--- config.mk ---
export PLATFORM = ihp-sg13g2
export DESIGN_NAME = exec_flag_cond
export DESIGN_NICKNAME = d
export VERILOG_FILES = /design/src/rtl/exec_flag_pkg.sv /design/src/rtl/exec_flag_cond_eval.sv /design/src/rtl/exec_flag_cond.sv
export SDC_FILE = /design/constraint.sdc
export NUM_CORES = 1
export LEC_CHECK = 0
export ABC_AREA = 1
export BUFFER_PORTS_ARGS = -buffer_cell sg13g2_buf_2
export CAP_MARGIN = 20
export CORE_UTILIZATION = 35
export CTS_CLUSTER_DIAMETER = 150
export DETAILED_ROUTE_END_ITERATION = 10
export PLACE_DENSITY = 0.63
export SLEW_MARGIN = 40
export SYNTH_ARGS = -nofsm -noshare
export SYNTH_HDL_FRONTEND = slang
export SYNTH_SLANG_ARGS = --single-unit
export TNS_END_PERCENT = 30
--- constraint.sdc ---
create_clock -name iCLOCK -period 1.1 [get_ports iCLOCK]
set_input_delay 0.11 -clock iCLOCK [delete_from_list [all_inputs] [get_ports iCLOCK]]
set_output_delay 0.11 -clock iCLOCK [all_outputs]
set_load 0.005 [all_outputs]
--- src/rtl/exec_flag_pkg.sv ---
// Shared definitions for the execute-stage flag register and condition evaluator.
// Latency: n/a (constants only).
// Backpressure: n/a.
package exec_flag_pkg;

    // Condition codes carried by branch and conditional-move requests
    localparam logic [3:0] CC_AL = 4'h0;
    localparam logic [3:0] CC_EQ = 4'h1;
    localparam logic [3:0] CC_NE = 4'h2;
    localparam logic [3:0] CC_MI = 4'h3;
    localparam logic [3:0] CC_PL = 4'h4;
    localparam logic [3:0] CC_OV = 4'h5;
    localparam logic [3:0] CC_NO = 4'h6;
    localparam logic [3:0] CC_CS = 4'h7;
    localparam logic [3:0] CC_CC = 4'h8;
    localparam logic [3:0] CC_PS = 4'h9;
    localparam logic [3:0] CC_PC = 4'hA;
    localparam logic [3:0] CC_GE = 4'hB;
    localparam logic [3:0] CC_LT = 4'hC;
    localparam logic [3:0] CC_GT = 4'hD;
    localparam logic [3:0] CC_LE = 4'hE;
    localparam logic [3:0] CC_NV = 4'hF;

    // Bit positions inside the packed flag vector {SF,OF,CF,PF,ZF}
    localparam int FLAG_SF = 4;
    localparam int FLAG_OF = 3;
    localparam int FLAG_CF = 2;
    localparam int FLAG_PF = 1;
    localparam int FLAG_ZF = 0;

    // Request sequencer states
    localparam logic [0:0] ST_IDLE = 1'b0;
    localparam logic [0:0] ST_WAIT = 1'b1;

endpackage

--- src/rtl/exec_flag_cond_eval.sv ---
// Maps a condition code and a flag vector to a taken/not-taken decision.
// Latency: purely combinational.
// Backpressure: none; shared with the branch unit.
module exec_flag_cond_eval
    import exec_flag_pkg::*;
(
    input  logic [3:0] code_i,
    input  logic [4:0] flags_i,
    output logic       taken_o
);

    logic sf;
    logic of;
    logic cf;
    logic pf;
    logic zf;

    assign sf = flags_i[FLAG_SF];
    assign of = flags_i[FLAG_OF];
    assign cf = flags_i[FLAG_CF];
    assign pf = flags_i[FLAG_PF];
    assign zf = flags_i[FLAG_ZF];

    // Decode the condition table; NV and anything unlisted is never taken
    always_comb begin
        taken_o = 1'b0;
        case (code_i)
            CC_AL:   taken_o = 1'b1;
            CC_EQ:   taken_o = zf;
            CC_NE:   taken_o = !zf;
            CC_MI:   taken_o = sf;
            CC_PL:   taken_o = !sf;
            CC_OV:   taken_o = of;
            CC_NO:   taken_o = !of;
            CC_CS:   taken_o = cf;
            CC_CC:   taken_o = !cf;
            CC_PS:   taken_o = pf;
            CC_PC:   taken_o = !pf;
            CC_GE:   taken_o = (sf == of);
            CC_LT:   taken_o = (sf != of);
            CC_GT:   taken_o = !zf && (sf == of);
            CC_LE:   taken_o = zf || (sf != of);
            default: taken_o = 1'b0;
        endcase
    end

endmodule

--- src/rtl/exec_flag_cond.sv ---
// Flag register plus condition evaluator that waits for all reserved flag writes to land.
// Latency: result strobe 1 cycle after acceptance when no writes pending, else 2 cycles after the last write.
// Backpressure: oRSV_BUSY when the reservation counter is full; oCC_BUSY while a request waits on pending writes.
module exec_flag_cond
    import exec_flag_pkg::*;
#(
    parameter int PEND_W = 2
) (
    input  logic       iCLOCK,
    input  logic       inRESET,
    input  logic       iRESET_SYNC,
    input  logic       iFLUSH,
    input  logic       iRSV_VALID,
    output logic       oRSV_BUSY,
    input  logic       iWR_VALID,
    input  logic [4:0] iWR_MASK,
    input  logic [4:0] iWR_FLAGS,
    input  logic       iCC_REQ,
    input  logic [3:0] iCC_CODE,
    output logic       oCC_BUSY,
    output logic       oCC_VALID,
    output logic       oCC_TAKEN,
    output logic [4:0] oFLAGS
);

    localparam logic [PEND_W-1:0] PEND_MAX  = '1;
    localparam logic [PEND_W-1:0] PEND_ZERO = '0;
    localparam logic [PEND_W-1:0] PEND_ONE  = {{(PEND_W-1){1'b0}}, 1'b1};

    logic [4:0]        flags_q,  flags_d;
    logic [PEND_W-1:0] pend_q,   pend_d;
    logic [0:0]        state_q,  state_d;
    logic [3:0]        code_q,   code_d;
    logic              vld_q,    vld_d;
    logic              taken_q,  taken_d;

    logic              rsv_acc;
    logic              can_eval;
    logic [3:0]        eval_code;
    logic              eval_taken;

    // A write landing this cycle frees a slot, so a full counter still accepts a reserve
    assign oRSV_BUSY = (pend_q == PEND_MAX) && !iWR_VALID;
    assign rsv_acc   = iRSV_VALID && !oRSV_BUSY;

    // Flags are only trustworthy once nothing is reserved and nothing is landing right now
    assign can_eval  = (pend_q == PEND_ZERO) && !iWR_VALID;
    assign eval_code = (state_q == ST_WAIT) ? code_q : iCC_CODE;

    exec_flag_cond_eval u_eval (
        .code_i  (eval_code),
        .flags_i (flags_q),
        .taken_o (eval_taken)
    );

    // Masked flag merge and reservation bookkeeping; flush clears reservations but keeps flags
    always_comb begin
        flags_d = flags_q;
        pend_d  = pend_q;
        if (iWR_VALID) begin
            flags_d = (flags_q & ~iWR_MASK) | (iWR_FLAGS & iWR_MASK);
        end
        if (iFLUSH) begin
            pend_d = PEND_ZERO;
        end else if (rsv_acc && !iWR_VALID) begin
            pend_d = pend_q + PEND_ONE;
        end else if (!rsv_acc && iWR_VALID && (pend_q != PEND_ZERO)) begin
            pend_d = pend_q - PEND_ONE;
        end
    end

    // Request sequencer: answer immediately when flags are settled, otherwise park the code in WAIT
    always_comb begin
        state_d = state_q;
        code_d  = code_q;
        vld_d   = 1'b0;
        taken_d = taken_q;
        if (iFLUSH) begin
            state_d = ST_IDLE;
        end else begin
            case (state_q)
                ST_IDLE: begin
                    if (iCC_REQ) begin
                        if (can_eval) begin
                            vld_d   = 1'b1;
                            taken_d = eval_taken;
                        end else begin
                            code_d  = iCC_CODE;
                            state_d = ST_WAIT;
                        end
                    end
                end
                ST_WAIT: begin
                    if (can_eval) begin
                        vld_d   = 1'b1;
                        taken_d = eval_taken;
                        state_d = ST_IDLE;
                    end
                end
                default: state_d = ST_IDLE;
            endcase
        end
    end

    // Flag register and reservation counter
    always_ff @(posedge iCLOCK or negedge inRESET) begin
        if (!inRESET) begin
            flags_q <= 5'b0;
            pend_q  <= PEND_ZERO;
        end else if (iRESET_SYNC) begin
            flags_q <= 5'b0;
            pend_q  <= PEND_ZERO;
        end else begin
            flags_q <= flags_d;
            pend_q  <= pend_d;
        end
    end

    // Sequencer state, parked code and result registers
    always_ff @(posedge iCLOCK or negedge inRESET) begin
        if (!inRESET) begin
            state_q <= ST_IDLE;
            code_q  <= 4'h0;
            vld_q   <= 1'b0;
            taken_q <= 1'b0;
        end else if (iRESET_SYNC) begin
            state_q <= ST_IDLE;
            code_q  <= 4'h0;
            vld_q   <= 1'b0;
            taken_q <= 1'b0;
        end else begin
            state_q <= state_d;
            code_q  <= code_d;
            vld_q   <= vld_d;
            taken_q <= taken_d;
        end
    end

    assign oFLAGS    = flags_q;
    assign oCC_BUSY  = (state_q == ST_WAIT);
    assign oCC_VALID = vld_q;
    assign oCC_TAKEN = taken_q;

endmodule

--- ihp-sg13g2_excerpts/config.mk ---
# Excerpt of ihp-sg13g2/config.mk
# The design's config.mk overrides what is set with ?=.
export DONT_USE_CELLS += \
sg13g2_lgcp_1 \
sg13g2_sighold \
sg13g2_slgcp_1 \
sg13g2_dfrbp_2
export CORE_MARGIN ?= 17.5
export PLACE_DENSITY ?= 0.65
export MIN_ROUTING_LAYER    ?= Metal2
export MAX_ROUTING_LAYER    ?= Metal5
--- ihp-sg13g2_excerpts/tech.lef ---
# Excerpt of ihp-sg13g2/lef/sg13g2_tech.lef
LAYER Metal2
  TYPE ROUTING ;
  DIRECTION VERTICAL ;
  PITCH 0.48 ;
  WIDTH 0.20 ;
END Metal2
LAYER Metal3
  TYPE ROUTING ;
  DIRECTION HORIZONTAL ;
  PITCH 0.42 ;
  WIDTH 0.20 ;
END Metal3
LAYER Metal4
  TYPE ROUTING ;
  DIRECTION VERTICAL ;
  PITCH 0.48 ;
  WIDTH 0.20 ;
END Metal4
LAYER Metal5
  TYPE ROUTING ;
  DIRECTION HORIZONTAL ;
  PITCH 0.42 ;
  WIDTH 0.20 ;
END Metal5
# Excerpt of ihp-sg13g2/lef/sg13g2_stdcell.lef
SITE CoreSite
  CLASS CORE ;
  SIZE 0.48 BY 3.78 ;
END CoreSite
--- ihp-sg13g2_excerpts/setRC.tcl ---
# Excerpt of ihp-sg13g2/setRC.tcl
# kohm/um and pF/um, for estimates until the routed wires are extracted.
set_layer_rc -layer Metal2 -resistance 2.53519E-03 -capacitance 1.69121E-04
set_layer_rc -layer Metal3 -resistance 1.54329E-03 -capacitance 1.82832E-04
set_layer_rc -layer Metal4 -resistance 6.31424E-04 -capacitance 1.66454E-04
set_layer_rc -layer Metal5 -resistance 6.84051E-04 -capacitance 8.57431E-05
set_wire_rc -signal -resistance 2.07259E-03 -capacitance 1.73072E-04
set_wire_rc -clock -resistance 2.48603E-03 -capacitance 1.44812E-04
--- ihp-sg13g2_excerpts/cells.lib ---
/* Excerpt of the cell library that the flow read, with its values unchanged. Cells: for some kinds
   of gate, the type with the most instances after synthesis of the first run. Some cells of the
   worst setup path after synthesis of the first run are included. Delay tables are given for some
   arcs of that path, cut to the rows and columns near its slews and loads. Where several tables fit
   an arc's edges, the slowest sets its delay; tables that set no delay on this path are left out.
   Other cells, attributes and tables are omitted. */
/* ihp-sg13g2/lib/sg13g2_stdcell_typ_1p20V_25C.lib */
library (sg13g2_stdcell_typ_1p20V_25C) {
  delay_model : table_lookup;
  capacitive_load_unit (1,pf);
  leakage_power_unit : "1pW";
  time_unit : "1ns";
  voltage_unit : "1V";
  input_threshold_pct_fall : 50;
  input_threshold_pct_rise : 50;
  nom_temperature : 25;
  nom_voltage : 1.2;
  output_threshold_pct_fall : 50;
  output_threshold_pct_rise : 50;
  slew_lower_threshold_pct_fall : 20;
  slew_lower_threshold_pct_rise : 20;
  slew_upper_threshold_pct_fall : 80;
  slew_upper_threshold_pct_rise : 80;
  operating_conditions (sg13g2_stdcell_typ_1p20V_25C) {
    process : 1;
    temperature : 25;
    voltage : 1.2;
  }
  lu_table_template (TIMING_DELAY_7x7ds1) {
    variable_1 : input_net_transition;
    variable_2 : total_output_net_capacitance;
  }
  cell (sg13g2_a21oi_1) {
    area : 9.072;
    cell_leakage_power : 114.477;
    pin (Y) {
      direction : "output";
      function : "!((A1*A2)+B1)";
      max_capacitance : 0.3;
    }
    pin (A1) {
      direction : "input";
      capacitance : 0.00301392;
      rise_capacitance : 0.00298592;
      fall_capacitance : 0.00304192;
    }
    pin (A2) {
      direction : "input";
      capacitance : 0.00304949;
      rise_capacitance : 0.00309582;
      fall_capacitance : 0.00300316;
    }
    pin (B1) {
      direction : "input";
      capacitance : 0.00287829;
      rise_capacitance : 0.0029488;
      fall_capacitance : 0.00280779;
    }
  }
  cell (sg13g2_a21oi_2) {
    area : 14.5152;
    pin (Y) {
      direction : "output";
      function : "!((A1*A2)+B1)";
      max_capacitance : 0.6;
      timing () {
        related_pin : "B1";
        timing_sense : negative_unate;
        timing_type : combinational;
        when : "(A1 * !A2)";
        cell_rise (TIMING_DELAY_7x7ds1) {
          index_1 ("0.0186, 0.0966");
          index_2 ("0.001, 0.0468");
          values ( \
            "0.0401992, 0.177198", \
            "0.0660543, 0.212434" \
          );
        }
      }
    }
    pin (A1) {
      direction : "input";
      capacitance : 0.00581304;
      rise_capacitance : 0.00575811;
      fall_capacitance : 0.00586796;
    }
    pin (A2) {
      direction : "input";
      capacitance : 0.00608028;
      rise_capacitance : 0.00617136;
      fall_capacitance : 0.0059892;
    }
    pin (B1) {
      direction : "input";
      capacitance : 0.00564011;
      rise_capacitance : 0.00578165;
      fall_capacitance : 0.00549856;
    }
  }
  cell (sg13g2_buf_16) {
    area : 45.36;
    pin (X) {
      direction : "output";
      function : "A";
      max_capacitance : 4.8;
      timing () {
        related_pin : "A";
        timing_sense : positive_unate;
        timing_type : combinational;
        cell_rise (TIMING_DELAY_7x7ds1) {
          index_1 ("0.0186, 0.0966, 0.174");
          index_2 ("0.001, 0.3744");
          values ( \
            "0.0559696, 0.129942", \
            "0.09361, 0.168776", \
            "0.118026, 0.195208" \
          );
        }
      }
    }
    pin (A) {
      direction : "input";
      capacitance : 0.0170499;
      rise_capacitance : 0.0173358;
      fall_capacitance : 0.016764;
    }
  }
  cell (sg13g2_dfrbpq_1) {
    area : 48.9888;
    cell_leakage_power : 510.516;
    pin (Q) {
      direction : "output";
      function : "IQ";
      max_capacitance : 0.3;
      timing () {
        related_pin : "CLK";
        timing_sense : non_unate;
        timing_type : rising_edge;
        cell_rise (TIMING_DELAY_7x7ds1) {
          index_1 ("0.0186, 0.0966");
          index_2 ("0.001, 0.0234, 0.039, 0.0648");
          values ( \
            "0.156312, 0.221556, 0.264872, 0.336742", \
            "0.193883, 0.259702, 0.303134, 0.374646" \
          );
        }
      }
    }
    pin (CLK) {
      direction : "input";
      capacitance : 0.00276968;
      rise_capacitance : 0.00296935;
      fall_capacitance : 0.00253673;
    }
    pin (D) {
      direction : "input";
      capacitance : 0.00141962;
      rise_capacitance : 0.00140953;
      fall_capacitance : 0.00142972;
    }
    pin (RESET_B) {
      direction : "input";
      capacitance : 0.00508666;
      rise_capacitance : 0.00509659;
      fall_capacitance : 0.00507838;
    }
    ff (IQ,IQN) {
      clear : "RESET_B'";
      clocked_on : "CLK";
      next_state : "D";
    }
  }
  cell (sg13g2_inv_1) {
    area : 5.4432;
    cell_leakage_power : 63.0032;
    pin (Y) {
      direction : "output";
      function : "!(A)";
      max_capacitance : 0.3;
    }
    pin (A) {
      direction : "input";
      capacitance : 0.00286745;
      rise_capacitance : 0.0029192;
      fall_capacitance : 0.00281571;
    }
  }
  cell (sg13g2_nand2_1) {
    area : 7.2576;
    cell_leakage_power : 81.2456;
    pin (Y) {
      direction : "output";
      function : "!(A*B)";
      max_capacitance : 0.3;
      timing () {
        related_pin : "A";
        timing_sense : negative_unate;
        timing_type : combinational;
        cell_fall (TIMING_DELAY_7x7ds1) {
          index_1 ("0.0186, 0.0966");
          index_2 ("0.001, 0.0234, 0.039");
          values ( \
            "0.0301493, 0.124142, 0.187883", \
            "0.0529312, 0.165599, 0.230177" \
          );
        }
      }
    }
    pin (A) {
      direction : "input";
      capacitance : 0.00288593;
      rise_capacitance : 0.00292764;
      fall_capacitance : 0.00284422;
    }
    pin (B) {
      direction : "input";
      capacitance : 0.00297812;
      rise_capacitance : 0.00309603;
      fall_capacitance : 0.0028602;
    }
  }
  cell (sg13g2_nand3_1) {
    area : 9.072;
    pin (Y) {
      direction : "output";
      function : "!(A*B*C)";
      max_capacitance : 0.3;
      timing () {
        related_pin : "B";
        timing_sense : negative_unate;
        timing_type : combinational;
        cell_rise (TIMING_DELAY_7x7ds1) {
          index_1 ("0.0186, 0.0966");
          index_2 ("0.001, 0.0234");
          values ( \
            "0.0295372, 0.0930953", \
            "0.057047, 0.136423" \
          );
        }
      }
    }
    pin (A) {
      direction : "input";
      capacitance : 0.00287977;
      rise_capacitance : 0.00291574;
      fall_capacitance : 0.0028438;
    }
    pin (B) {
      direction : "input";
      capacitance : 0.00300949;
      rise_capacitance : 0.00311491;
      fall_capacitance : 0.00290407;
    }
    pin (C) {
      direction : "input";
      capacitance : 0.00297917;
      rise_capacitance : 0.00310025;
      fall_capacitance : 0.00285809;
    }
  }
  cell (sg13g2_nor2_1) {
    area : 7.2576;
    cell_leakage_power : 82.9235;
    pin (Y) {
      direction : "output";
      function : "!(A+B)";
      max_capacitance : 0.3;
    }
    pin (A) {
      direction : "input";
      capacitance : 0.00304068;
      rise_capacitance : 0.00301218;
      fall_capacitance : 0.00306918;
    }
    pin (B) {
      direction : "input";
      capacitance : 0.00291906;
      rise_capacitance : 0.00299277;
      fall_capacitance : 0.00284534;
    }
  }
  cell (sg13g2_nor2b_1) {
    area : 9.072;
    pin (Y) {
      direction : "output";
      function : "!(A+!B_N)";
      max_capacitance : 0.3;
      timing () {
        related_pin : "B_N";
        timing_sense : positive_unate;
        timing_type : combinational;
        cell_rise (TIMING_DELAY_7x7ds1) {
          index_1 ("0.0186, 0.0966");
          index_2 ("0.001, 0.0234");
          values ( \
            "0.0718906, 0.203199", \
            "0.105429, 0.236985" \
          );
        }
      }
    }
    pin (A) {
      direction : "input";
      capacitance : 0.00292348;
      rise_capacitance : 0.00299738;
      fall_capacitance : 0.00284958;
    }
    pin (B_N) {
      direction : "input";
      capacitance : 0.00226593;
      rise_capacitance : 0.00229613;
      fall_capacitance : 0.00223574;
    }
  }
}
Word level (Yosys, flattened, before mapping) --
Cells that the tools add are included.
Storage, ports and cells: register bits after elaboration 14, output and inout bits 9, logic and storage cells 86
Cells by class: add/subtract/negate cells 2, reductions and logical operators 24, eq/ne operators 21, muxes and demuxes 28, bitwise gates (word level) 5
Operators with widths (count):
- equality test 4 bit (second input constant) | 7
- 2-to-1 mux 4 bit | 6
- equality test 4 x 3 -> 1 bit (second input constant) | 4
- one-hot mux 1 bit (15 select lines) | 1
- 2-to-1 mux 1 bit | 12
- AND 5 bit | 2
- 2-to-1 mux 5 bit | 2
- equality test 4 x 2 -> 1 bit (second input constant) | 2
- zero test 1 bit | 8
- 2-to-1 mux 2 bit | 4
- logical AND 1 bit | 7
- inequality test 2 bit (second input constant) | 3
- one-hot mux 1 bit (2 select lines) | 3
- nonzero test 2 bit | 3
- NOT 5 bit | 1
- bitwise OR 5 bit | 1
- equality test 4 x 1 -> 1 bit (second input constant) | 1
- zero test 4 bit | 1
- AND reduction 4 bit | 1
- nonzero test 4 bit | 1
- inequality test 3 bit (second input constant) | 1
- adder 2 x 1 -> 2 bit (second input constant) | 1
- equality test 2 bit (second input constant) | 1
- zero test 2 bit | 1
- 6 further kinds | 6

Longest topological paths before layout --
Gate-level depths: netlist of the first run.
word-level depth 11, mapped depth 11, mapped depth without buffers 11

Cells and area by module --
Synthesis of the first run repeated with hierarchy kept, for this count alone.
Unflattened totals: cells, all modules 132, area, all modules 1692.8 µm²
By module, submodules not included:
- exec_flag_cond | cells each 94, area each 1378.9 µm², times used 1, sequential area each 685.8 µm²
- exec_flag_cond_eval | cells each 38, area each 313.9 µm², times used 1, sequential area each 0.0 µm²

Least setup slack after synthesis of the first run --
OpenSTA, ideal clock, no wires.
path kind register to register, start point register state_q, in the netlist oCC_BUSY, end point register taken_q, in the netlist oCC_TAKEN, stages on the path, launching flop included 10, required time 0.982 ns, setup time 0.118 ns, data arrival time 0.828 ns, slack 0.154 ns, cells stage by stage dfrbpq_1 -> buf_16 -> nor2_1 -> a21oi_2 -> nor2b_1 -> nand2_1 -> nand3_1 -> nand2_1 -> nor2b_2 -> nor2b_2
Between the ends: longest elaborated chain between the ends 8, elaborated cells on any way between the ends 25, classes of those cells eq/ne: 15; mux: 7; bitwise: 1; reduce/logical: 2
Ends and longest elaborated chain:
- start: declaration | line exec_flag_cond.sv:32 | logic [0:0] state_q, state_d;
- start signal: assignment | line exec_flag_cond.sv:132 | state_q <= state_d;
- 2-to-1 mux 4 bit | line exec_flag_cond.sv:48 | assign eval_code = (state_q == ST_WAIT) ? code_q : iCC_CODE;
- equality test 4 bit, or another cell as far along | line exec_flag_cond_eval.sv:27 | case (code_i)
- one-hot mux 1 bit (15 select lines) | line exec_flag_cond_eval.sv:27
- 2-to-1 mux 1 bit | line exec_flag_cond.sv:84, exec_flag_cond.sv:94
- 2-to-1 mux 1 bit | line exec_flag_cond.sv:83 | if (iCC_REQ) begin
- one-hot mux 1 bit (2 select lines) | line exec_flag_cond.sv:81 | case (state_q)
- 2-to-1 mux 1 bit | line exec_flag_cond.sv:78 | if (iFLUSH) begin
- 2-to-1 mux 1 bit | line exec_flag_cond.sv:126 | end else if (iRESET_SYNC) begin
- end signal: assignment | line exec_flag_cond.sv:135 | taken_q <= taken_d;
- end: declaration | line exec_flag_cond.sv:35 | logic taken_q, taken_d;
Parallel ways exist; a longest one is shown, timed or not. The select of a mux whose other input is x is not followed. A chain may end at the register's enable or synchronous reset.

Worst setup path in the final report of the first run --
Ends and elaborated chain as after synthesis.

Use of the excerpt's cells after synthesis of the first run --
Instances and area:
- nand2_1 | count 33, area of all instances 239.5 µm²
- inv_1 | count 21, area of all instances 114.3 µm²
- dfrbpq_1 | count 14, area of all instances 685.8 µm²
- nor2_1 | count 14, area of all instances 101.6 µm²
- a21oi_1 | count 13, area of all instances 117.9 µm²
- nand3_1 | count 7, area of all instances 63.5 µm²
- a21oi_2 | count 3, area of all instances 43.5 µm²
- buf_16 | count 1, area of all instances 45.4 µm²
- nor2b_1 | count 1, area of all instances 9.1 µm²
- types not in the excerpt (11) | count 28, area of all instances 288.5 µm²
- all cells | count 135, area of all instances 1709.1 µm²

Worst setup path after synthesis of the first run, arc by arc --
OpenSTA, ideal clock, no wires.
Start of the path: path kind register to register, launch clock arrival 0.0000 ns
Arcs:
- dfrbpq_1 | arc CLK -> Q, transitions rise -> rise, slew at the input 0.0000 ns, load capacitance 0.0368 pF, cell delay 0.2498 ns, arrival at the output 0.2498 ns
- buf_16 | arc A -> X, transitions rise -> rise, slew at the input 0.1570 ns, load capacitance 0.0367 pF, cell delay 0.1200 ns, arrival at the output 0.3698 ns
- nor2_1 | arc A -> Y, transitions rise -> fall, slew at the input 0.0296 ns, load capacitance 0.0055 pF, cell delay 0.0398 ns, arrival at the output 0.4096 ns
- a21oi_2 | arc B1 -> Y, transitions fall -> rise, slew at the input 0.0299 ns, load capacitance 0.0140 pF, cell delay 0.0830 ns, arrival at the output 0.4926 ns
- nor2b_1 | arc B_N -> Y, transitions rise -> rise, slew at the input 0.0845 ns, load capacitance 0.0029 pF, cell delay 0.1115 ns, arrival at the output 0.6041 ns
- nand2_1 | arc A -> Y, transitions rise -> fall, slew at the input 0.0443 ns, load capacitance 0.0029 pF, cell delay 0.0462 ns, arrival at the output 0.6503 ns
- nand3_1 | arc B -> Y, transitions fall -> rise, slew at the input 0.0341 ns, load capacitance 0.0029 pF, cell delay 0.0407 ns, arrival at the output 0.6910 ns
- nand2_1 | arc A -> Y, transitions rise -> fall, slew at the input 0.0360 ns, load capacitance 0.0055 pF, cell delay 0.0550 ns, arrival at the output 0.7460 ns
- nor2b_2 | arc A -> Y, transitions fall -> rise, slew at the input 0.0494 ns, load capacitance 0.0058 pF, cell delay 0.0538 ns, arrival at the output 0.7999 ns
- nor2b_2 | arc A -> Y, transitions rise -> fall, slew at the input 0.0476 ns, load capacitance 0.0014 pF, cell delay 0.0278 ns, arrival at the output 0.8277 ns
At the end point: data arrival time 0.8277 ns, required time 0.9821 ns, slack 0.1544 ns

==> flow_metrics.tcl, run 1 <==
set metrics [dict create \
    status "complete, no violations" \
    finClkSkew_ps 2.55 \
    powerDensity_nw_per_um2 572 \
    overflow 0 \
    coreArea_sq_um 4740 \
    via_per_inst 5.25 \
    synth_top_cells_by_area "dfrbpq_1, nand2_1, a21oi_1" \
    nFillCells 314 \
    die_x_um 105 \
    grt_max_degree 9 \
    fin_nets 193 \
    worst_slack_ps 112 \
    yosys_register_bits 14 \
    ctsHtreeMaxLevel 1 \
    cp-start-kind "register" \
    dpl.hpwl_mm 2.86 \
    initial_core_util_pct 36.1 \
    crit_arrival_ps 1060 \
    cp_cell_sequence "buf_2 -> nor2_1 -> a21oi_2 -> inv_1 -> a21oi_1 -> nand2_1 -> nand2_1 -> nor2b_2 -> nor2b_2" \
    crit_fanout 7 \
    ir_worst_vdd_mv 15.6 \
    final_cells 170 \
    place_area_sq_um 1960 \
    fanout_violations 0 \
    ys_seq_area_share_pct 40.1 \
    clk_pin_slew_ps 50 \
    clk_latency_ps 170 \
    fmax_mhz 1010 \
    routed_wl_mm 3.37 \
    ys_warn_count 1 \
    crit_required_ps 1170 \
    layout.area.seq_sq_um 688 \
    finalSetupTns_ps 0 \
    multi_input_area_sq_um 849 \
    crit_path_end_kind "register" \
    taps 0 \
    criticalPathCategory "register to register" \
    drt_iter0_drc 33 \
    rows 18 \
    critPathMaxStageDelay_ps 240 \
    wl_metal4_um 21 \
    timing.hold.worst.class "input port to register" \
    cp_num_buf_inv 2 \
    pre_cts_ws_ps 30.3 \
    postCtsHoldBufs 0 \
    synthCells 135 \
    fin_area_sq_um 2010 \
    max_slew_margin_pct 94.5 \
    fin_util_pct 42.4 \
    cts_setup_buffers 0 \
    num_vias 892 \
    yosysTopAreaCell "dfrbpq_1" \
    die_h_um 105 \
    metal2Wirelength_mm 1.90 \
    slowest_stage "dfrbpq_2" \
    antenna_found_initial 0 \
    die_area_sq_um 11000 \
    drive_gt1_share_pct 28.2 \
    cts_tree "built" \
    hold_start "iCC_CODE[2]" \
    cap_violations 0 \
    dp.cells 167 \
    setup_violations 0 \
    netlist-cell-type-count 20 \
    drt-wirelength-per-cell_um 19.8 \
    diodes 0 \
    numCtsBuffers 3 \
    netlist_area_sq_um 1710 \
    syn_area_per_cell_sq_um 12.7 \
    final_cell_mix "nand2_1, buf_2, inv_1" \
    cts.path.max_buffers 2 \
    io_pins 30 \
    period_share_pct 89.8 \
    dr.pass1.iters 4 \
    r2r_start "oCC_BUSY" \
    drv_slew 0 \
    grt_pass1_wl_mm 5.54 \
    io_buffers 29 \
    final_common_cell "nand2_1" \
    grt_usage_pct 4.49 \
    place.gp.congestion 0.529 \
    syn_nets 156 \
    area_growth_pct 17.5 \
    min_period_ps 988 \
    p_leak_uw 0.177 \
    post-route-drc-count 0 \
    grt_pass1_vias 961 \
    synth_top_area_share_pct 40.1 \
    cts_root_buffer "buf_4" \
    worst_pin_slew_ps 139 \
    critical_path.top_delay_family "simple AND/OR/NAND/NOR gates" \
    crit_path_start "oCC_BUSY" \
    finalHoldViolCount 0 \
    ant_nets 0 \
    clock-sinks 14 \
    dr_wl_metal3_mm 1.44 \
]
[synth_stat cells, drive strengths merged]
cell    instances
a21oi          16
a22oi           1
buf             2
dfrbpq         14
inv            22
nand2          36
nand2b          2
nand3           7
nand3b          1
nor2           16
nor2b           3
nor3            1
o21ai          13
xnor2           1
[cell type report]
type / instances / share of cell area, %
clock buffer: 3 / 2.17
multi-input combinational: 97 / 42.3
timing repair buffer: 34 / 15.1
inverter: 22 / 6.23
sequential: 14 / 34.2
[registers in the layout (all words and copies together), names as in the netlist]
signal,cells
oFLAGS,5
code_q,4
pend_q,2
oCC_BUSY,1
oCC_TAKEN,1
oCC_VALID,1
[kinds of logic (layout without fill, tap and decap cells)]
family / after synthesis / after routing / synth area share, %
buf+inv: 24 / 59 / 10.4
xor+xnor: 1 / 1 / 0.849
simple gates: 66 / 66 / 31.6
flops: 14 / 14 / 40.1
compound gates: 30 / 30 / 17.0
[per-stage QoR]
step                hold WS, ps  total power (uW)
floorplan                   207               875
global placement            288               947
detailed placement          288               954
CTS                         101              1160
global route                103              1200
finish                      108              1150
[tightest hold or removal path: cells and delay by family]
kind	cells	cell delay, ps
and+or+nand+nor	1	40
AOI/OAI and AO/OA	1	40
buffers and inverters	1	60
[routing by layer]
metal	global-route usage [%]	vias up	part of all wire, %
Metal1	-	509	-
Metal2	11.6	373	57
Metal3	6.98	10	43
Metal4	0	0	0.62
Metal5	0	-	0
[where the power goes]
group | switching (uW) | internal (uW) | total [uW]
sequential | 21.5 | 729 | 751
clock | 103 | 101 | 204
combinational | 109 | 85.6 | 195
total | 234 | 915 | 1150
[repair_timing]
| action | 4_1_cts | 5_1_grt |
|---|---|---|
| hold endpoints to repair | 0 | 0 |
| gates resized for setup | 0 | 3 |
| setup endpoints to repair | 0 | 5 |
[final timing paths]
check,to,slack (ps),cells past startpoint
max,oCC_TAKEN,110,9
min,code_q[2],110,3
max reg2reg,oCC_TAKEN,110,9
min reg2reg,code_q[2],310,2
max in group asynchronous,code_q[0],720,2
min in group asynchronous,oFLAGS[3],170,1
Note: power is estimated with default switching activity, not from simulation.
==> run 2, diff against run 1 <==
--- a/config.mk
+++ b/config.mk
@@ -11,7 +11,7 @@
 export CORE_UTILIZATION = 35
 export CTS_CLUSTER_DIAMETER = 150
 export DETAILED_ROUTE_END_ITERATION = 10
-export PLACE_DENSITY = 0.63
+export PLACE_DENSITY = 0.65
 export SLEW_MARGIN = 40
 export SYNTH_ARGS = -nofsm -noshare
 export SYNTH_HDL_FRONTEND = slang
==> constraint.sdc (replaced) <==
create_clock -name iCLOCK -period 0.9 [get_ports iCLOCK]
set_input_delay 0.09 -clock iCLOCK [delete_from_list [all_inputs] [get_ports iCLOCK]]
set_output_delay 0.09 -clock iCLOCK [all_outputs]
set_load 0.005 [all_outputs]
==> run 2 against run 1 <==
Against the previous run:
- the run now ends with negative setup slack unresolved
- fmax fell by 2.1%
- clock power rose by 31%
- via count rose by 6.2%
- first-iteration DRC count rose by 110%
- combinational power rose by 45%
- cell area rose by 6.7%
- flip-flop and latch count did not move
- critical endpoint unchanged
- highest routed layer unchanged
==> flow_metrics.tcl, run 2 (same netlist as run 1, synthesis figures left out) <==
set metrics [dict create \
    status "finished, violations left" \
    violations "negative setup slack" \
    worst_hold_slack_ps 83.0 \
    cp_cell_sequence "buf_2 -> nand2_2 -> nand2_2 -> nor2_2 -> a21oi_2 -> nand2_2 -> nand3_1 -> nand2_1 -> nor2b_2 -> nor2b_2" \
    area_growth_pct 25.4 \
    clk_latency_ps 180 \
    drt-wirelength-per-cell_um 20.3 \
    setup_violations 5 \
    crit_fanout 8 \
    die_area_sq_um 11000 \
    cp_num_buf_inv 1 \
    clk_pin_slew_ps 50 \
    nFillCells 325 \
    ctsHtreeMaxLevel 1 \
    cts.path.max_buffers 2 \
    num_vias 947 \
    p_leak_uw 0.168 \
    worst_pin_slew_ps 184 \
    die_h_um 105 \
    die_x_um 105 \
    rows 18 \
    final_common_cell "buf_2" \
    dr.pass1.iters 4 \
    initial_core_util_pct 36.1 \
    taps 0 \
    crit_arrival_ps 1070 \
    dpl.hpwl_mm 3.08 \
    crit_required_ps 960 \
    finalHoldViolCount 0 \
    largest_reg_flops 5 \
    ir_worst_vdd_mv 10.8 \
    critical_path.top_delay_family "simple AND/OR/NAND/NOR gates" \
    io_buffers 29 \
    pre_cts_ws_ps -68.9 \
    ant_nets 0 \
    multi_input_area_sq_um 884 \
    antenna_found_initial 0 \
    overflow 0 \
    cts_root_buffer "buf_4" \
    cpMostUsedCell "nand2_2" \
    worst_slack_ps -109 \
    grt_pass1_vias 1024 \
    via_per_inst 5.17 \
    max_slew_margin_pct 92.6 \
    routed_wl_mm 3.72 \
    io_pins 30 \
    criticalPathCategory "register to register" \
    cts_tree "built" \
    min_period_ps 1010 \
    clock-sinks 14 \
    diodes 0 \
    crit_path_end_kind "register" \
    post-route-drc-count 0 \
    layout.area.seq_sq_um 691 \
    drv_slew 0 \
    cts_setup_buffers 0 \
    drt_iter0_drc 68 \
    fmax_mhz 991 \
    slowest_stage "dfrbpq_2" \
    fin_nets 205 \
    drive_gt1_share_pct 32.8 \
    fanout_violations 0 \
    fin_area_sq_um 2140 \
    rsz0062_at_grt "yes" \
    place_area_sq_um 2050 \
    final_cell_mix "buf_2, nand2_1, inv_1, buf_1, o21ai_1" \
    timing.hold.worst.class "input port to register" \
    critPathMaxStageDelay_ps 230 \
    grt_max_degree 9 \
    cp-start-kind "register" \
    grt_pass1_wl_mm 5.94 \
    cap_violations 0 \
    powerDensity_nw_per_um2 683 \
    fin_util_pct 45.2 \
    numCtsBuffers 3 \
    coreArea_sq_um 4740 \
    grt_usage_pct 4.85 \
    finClkSkew_ps 1.59 \
    finalSetupTns_ps -258 \
    period_share_pct 112 \
    place.gp.congestion 0.511 \
]
[run 2: changes by cell type in the layout (fill, tap and decap cells not counted), moves of 2 or more]
cell	before	now
buf_1	3	15
dfrbpq_1	13	11
dfrbpq_2	1	3
nand2_1	33	27
nand2_2	3	9
[run 2: per-stage QoR]
step	instances	total power, uW
after detailed placement	179	1190
after floorplan	135	1070
after global routing	183	1530
final	183	1460
after global placement	179	1170
after CTS	183	1460
[run 2: what timing repair did]
| action | in CTS | in global routing |
|---|---|---|
| gates resized for setup | 2 | 11 |
| hold buffers | 0 | 0 |
| pin swaps | 2 | 6 |
| endpoints found under the setup margin | 5 | 7 |
[run 2: final timing paths]
kind | slack, ps | startpoint | cells after the start | to
min in group asynchronous | 160 | inRESET | 1 | oFLAGS[2]
min | 80 | iCC_CODE[3] | 3 | code_q[3]
max | -110 | oCC_BUSY | 10 | oCC_TAKEN
max in group asynchronous | 540 | inRESET | 2 | oCC_BUSY
max reg2reg | -110 | oCC_BUSY | 10 | oCC_TAKEN
min reg2reg | 320 | code_q[2] | 2 | code_q[2]
[run 2: worst register-to-register path: cells and delay by family (launching register included)]
kind,cells,stage delay [ps]
flops,1,230
compound gates,1,80
simple gates,8,490
buf+inv,1,90
[run 2: area by class of cell]
type                    instances  area share, %
multi-input cells              97           41.2
inverters                      22           5.84
flip-flops and latches         14           32.3
clock buffers                   4           2.37
repair buffers                 46           18.3
[run 2: routing by layer]
metal,GRT usage (%),vias up,wire length [um]
Metal1,-,531,-
Metal2,12.4,406,2030
Metal3,7.62,10,1640
Metal4,0,0,45
Metal5,0,-,0
[run 2: where the power goes]
part,internal [uW],total [uW],switching [uW]
registers,893,913,20.9
clock network,136,268,133
logic,124,282,158
total,1150,1460,312
==> run 3, diff against run 2 <==
--- a/config.mk
+++ b/config.mk
@@ -11,7 +11,7 @@
 export CORE_UTILIZATION = 35
 export CTS_CLUSTER_DIAMETER = 150
 export DETAILED_ROUTE_END_ITERATION = 10
-export PLACE_DENSITY = 0.65
+export PLACE_DENSITY = 0.63
 export SLEW_MARGIN = 40
 export SYNTH_ARGS = -nofsm -noshare
 export SYNTH_HDL_FRONTEND = slang
==> constraint.sdc (replaced) <==
create_clock -name iCLOCK -period 1.02 [get_ports iCLOCK]
set_input_delay 0.102 -clock iCLOCK [delete_from_list [all_inputs] [get_ports iCLOCK]]
set_output_delay 0.102 -clock iCLOCK [all_outputs]
set_load 0.005 [all_outputs]
==> run 3 against run 2 <==
Against the previous run:
- fmax increased by 2.2%
- combinational power decreased by 16%
- the run now ends clean
- non-clock buffer count decreased by 8
- total power decreased by 14%
- critical path depth unchanged
- register-to-register slack improved by 140 ps
- setup slack improved by 140 ps
- clock skew decreased by 0.89 ps
- via count decreased by 4.0%
- routed wire length decreased by 5.8%
- worst hold slack improved by 17 ps
- sequential share of layout area increased by 0.76 points
==> flow_metrics.tcl, run 3 (same netlist as run 1, synthesis figures left out) <==
set metrics [dict create \
    status "complete, no violations" \
    grt_usage_pct 4.53 \
    r2r_end "oCC_TAKEN" \
    dr_wl_metal3_mm 1.52 \
    criticalPathCategory "register to register" \
    ir_worst_vdd_mv 6.68 \
    min_period_ps 988 \
    cap_violations 0 \
    drt_iter0_drc 65 \
    die_x_um 105 \
    largest_reg_flops 5 \
    ant_nets 0 \
    cts_tree "built" \
    io_buffers 29 \
    via_per_inst 5.22 \
    clock-sinks 14 \
    nFillCells 311 \
    crit_path_start "oCC_BUSY" \
    antenna_found_initial 0 \
    r2r_slack_ps 30 \
    area_growth_pct 22.8 \
    critPathMaxStageDelay_ps 250 \
    fin_area_sq_um 2100 \
    worstSetupEndpoint "oCC_TAKEN" \
    diodes 0 \
    dpl.hpwl_mm 2.85 \
    whs_path_depth 3 \
    wl_metal4_um 7 \
    crit_fanout 7 \
    initial_core_util_pct 36.1 \
    postCtsHoldBufs 0 \
    period_share_pct 96.9 \
    ctsHtreeMaxLevel 1 \
    cp-start-kind "register" \
    grt_pass1_vias 916 \
    metal2Wirelength_mm 1.98 \
    cp_cell_sequence "inv_4 -> nand2_2 -> nand2_2 -> nor2_2 -> a21oi_2 -> nand2_2 -> nand3_1 -> nand2_1 -> nor2b_2 -> nor2b_2" \
    post-route-drc-count 0 \
    totalPowerFinal_uw 1260 \
    fin_util_pct 44.3 \
    die_area_sq_um 11000 \
    drv_slew 0 \
    taps 0 \
    fin_nets 197 \
    p_leak_uw 0.173 \
    drive_gt1_share_pct 36.2 \
    rows 18 \
    routed_wl_mm 3.50 \
    numCtsBuffers 3 \
    drt-wirelength-per-cell_um 20.1 \
    crit_required_ps 1080 \
    coreArea_sq_um 4740 \
    slowest_stage "dfrbpq_2" \
    setup_violations 0 \
    max_slew_margin_pct 93.4 \
    timing.hold.worst.class "input port to register" \
    clk_latency_ps 170 \
    final_cell_mix "buf_2, nand2_1, inv_1, o21ai_1, a21oi_1" \
    r2r_start "oCC_BUSY" \
    grt_pass1_wl_mm 5.57 \
    rsz0062_at_grt "yes" \
    reg2reg_depth 10 \
    worst_pin_slew_ps 166 \
    powerDensity_nw_per_um2 601 \
    cts_root_buffer "buf_4" \
    overflow 0 \
    io_pins 30 \
    crit_arrival_ps 1040 \
    crit_cells 10 \
    cp_num_buf_inv 1 \
    fanout_violations 0 \
    finalHoldViolCount 0 \
    dr.pass1.iters 4 \
    finClkSkew_ps 0.704 \
    worst_hold_slack_ps 100 \
    fmax_mhz 1010 \
    final_common_cell "buf_2" \
    num_vias 909 \
    crit_path_end_kind "register" \
    die_h_um 105 \
    place_area_sq_um 1960 \
    cts.path.max_buffers 2 \
    cpMostUsedCell "nand2_2" \
    critical_path.top_delay_family "simple AND/OR/NAND/NOR gates" \
    place.gp.congestion 0.529 \
    clk_pin_slew_ps 50 \
    grt_max_degree 9 \
]
-- run 3: repair_timing --
item                       CTS  global route
setup endpoints to repair    1             5
resized for setup            1            17
cloned                       0             0
pin swaps                    0             7
setup buffers                0             4
-- run 3: stage by stage --
step / worst slack, ps / TNS, ps / cells
CTS: 12.8 / 0 / 170
finish: 32.1 / 0 / 174
global route: -25.0 / -25.0 / 174
global placement: 24.7 / 0 / 167
floorplan: 74.4 / 0 / 135
detailed placement: -35.6 / -35.6 / 167
-- run 3: final cells by class --
class | count | area, sq um | area share, %
clock buffer | 3 | 43.5 | 2.07
inverter | 22 | 129 | 6.14
sequential | 14 | 693 | 33.0
timing repair buffer | 38 | 347 | 16.5
multi-input combinational | 97 | 887 | 42.3
-- run 3: worst min path at each step --
stage	startpoint	slack, ps	endpoint
CTS	iCC_CODE[3]	90	code_q[3]
finish	iCC_CODE[2]	100	code_q[2]
global route	iCC_CODE[2]	90	code_q[2]
detailed placement	iCC_CODE[3]	280	code_q[3]
global placement	iCC_CODE[2]	280	code_q[2]
floorplan	inRESET	200	code_q[0]
-- run 3: report_power, final --
group / internal, uW / switching (uW)
clock network: 108 / 107
registers: 789 / 21.5
logic: 104 / 132
-- run 3: routing by layer --
| metal | vias to the layer above | global-route usage, % | part of all wire (%) |
|---|---|---|---|
| Metal5 | - | 0 | 0 |
| Metal4 | 0 | 0 | 0.20 |
| Metal3 | 4 | 7.08 | 43 |
| Metal2 | 388 | 11.6 | 56 |
| Metal1 | 517 | - | - |
-- run 3: worst reg2reg max path: cells and delay by family (launching register included) --
family                 cells  stage delay, ps
AOI/OAI and AO/OA          1              90
buffers and inverters      1              50
DFF                        1             250
and+or+nand+nor            8             480
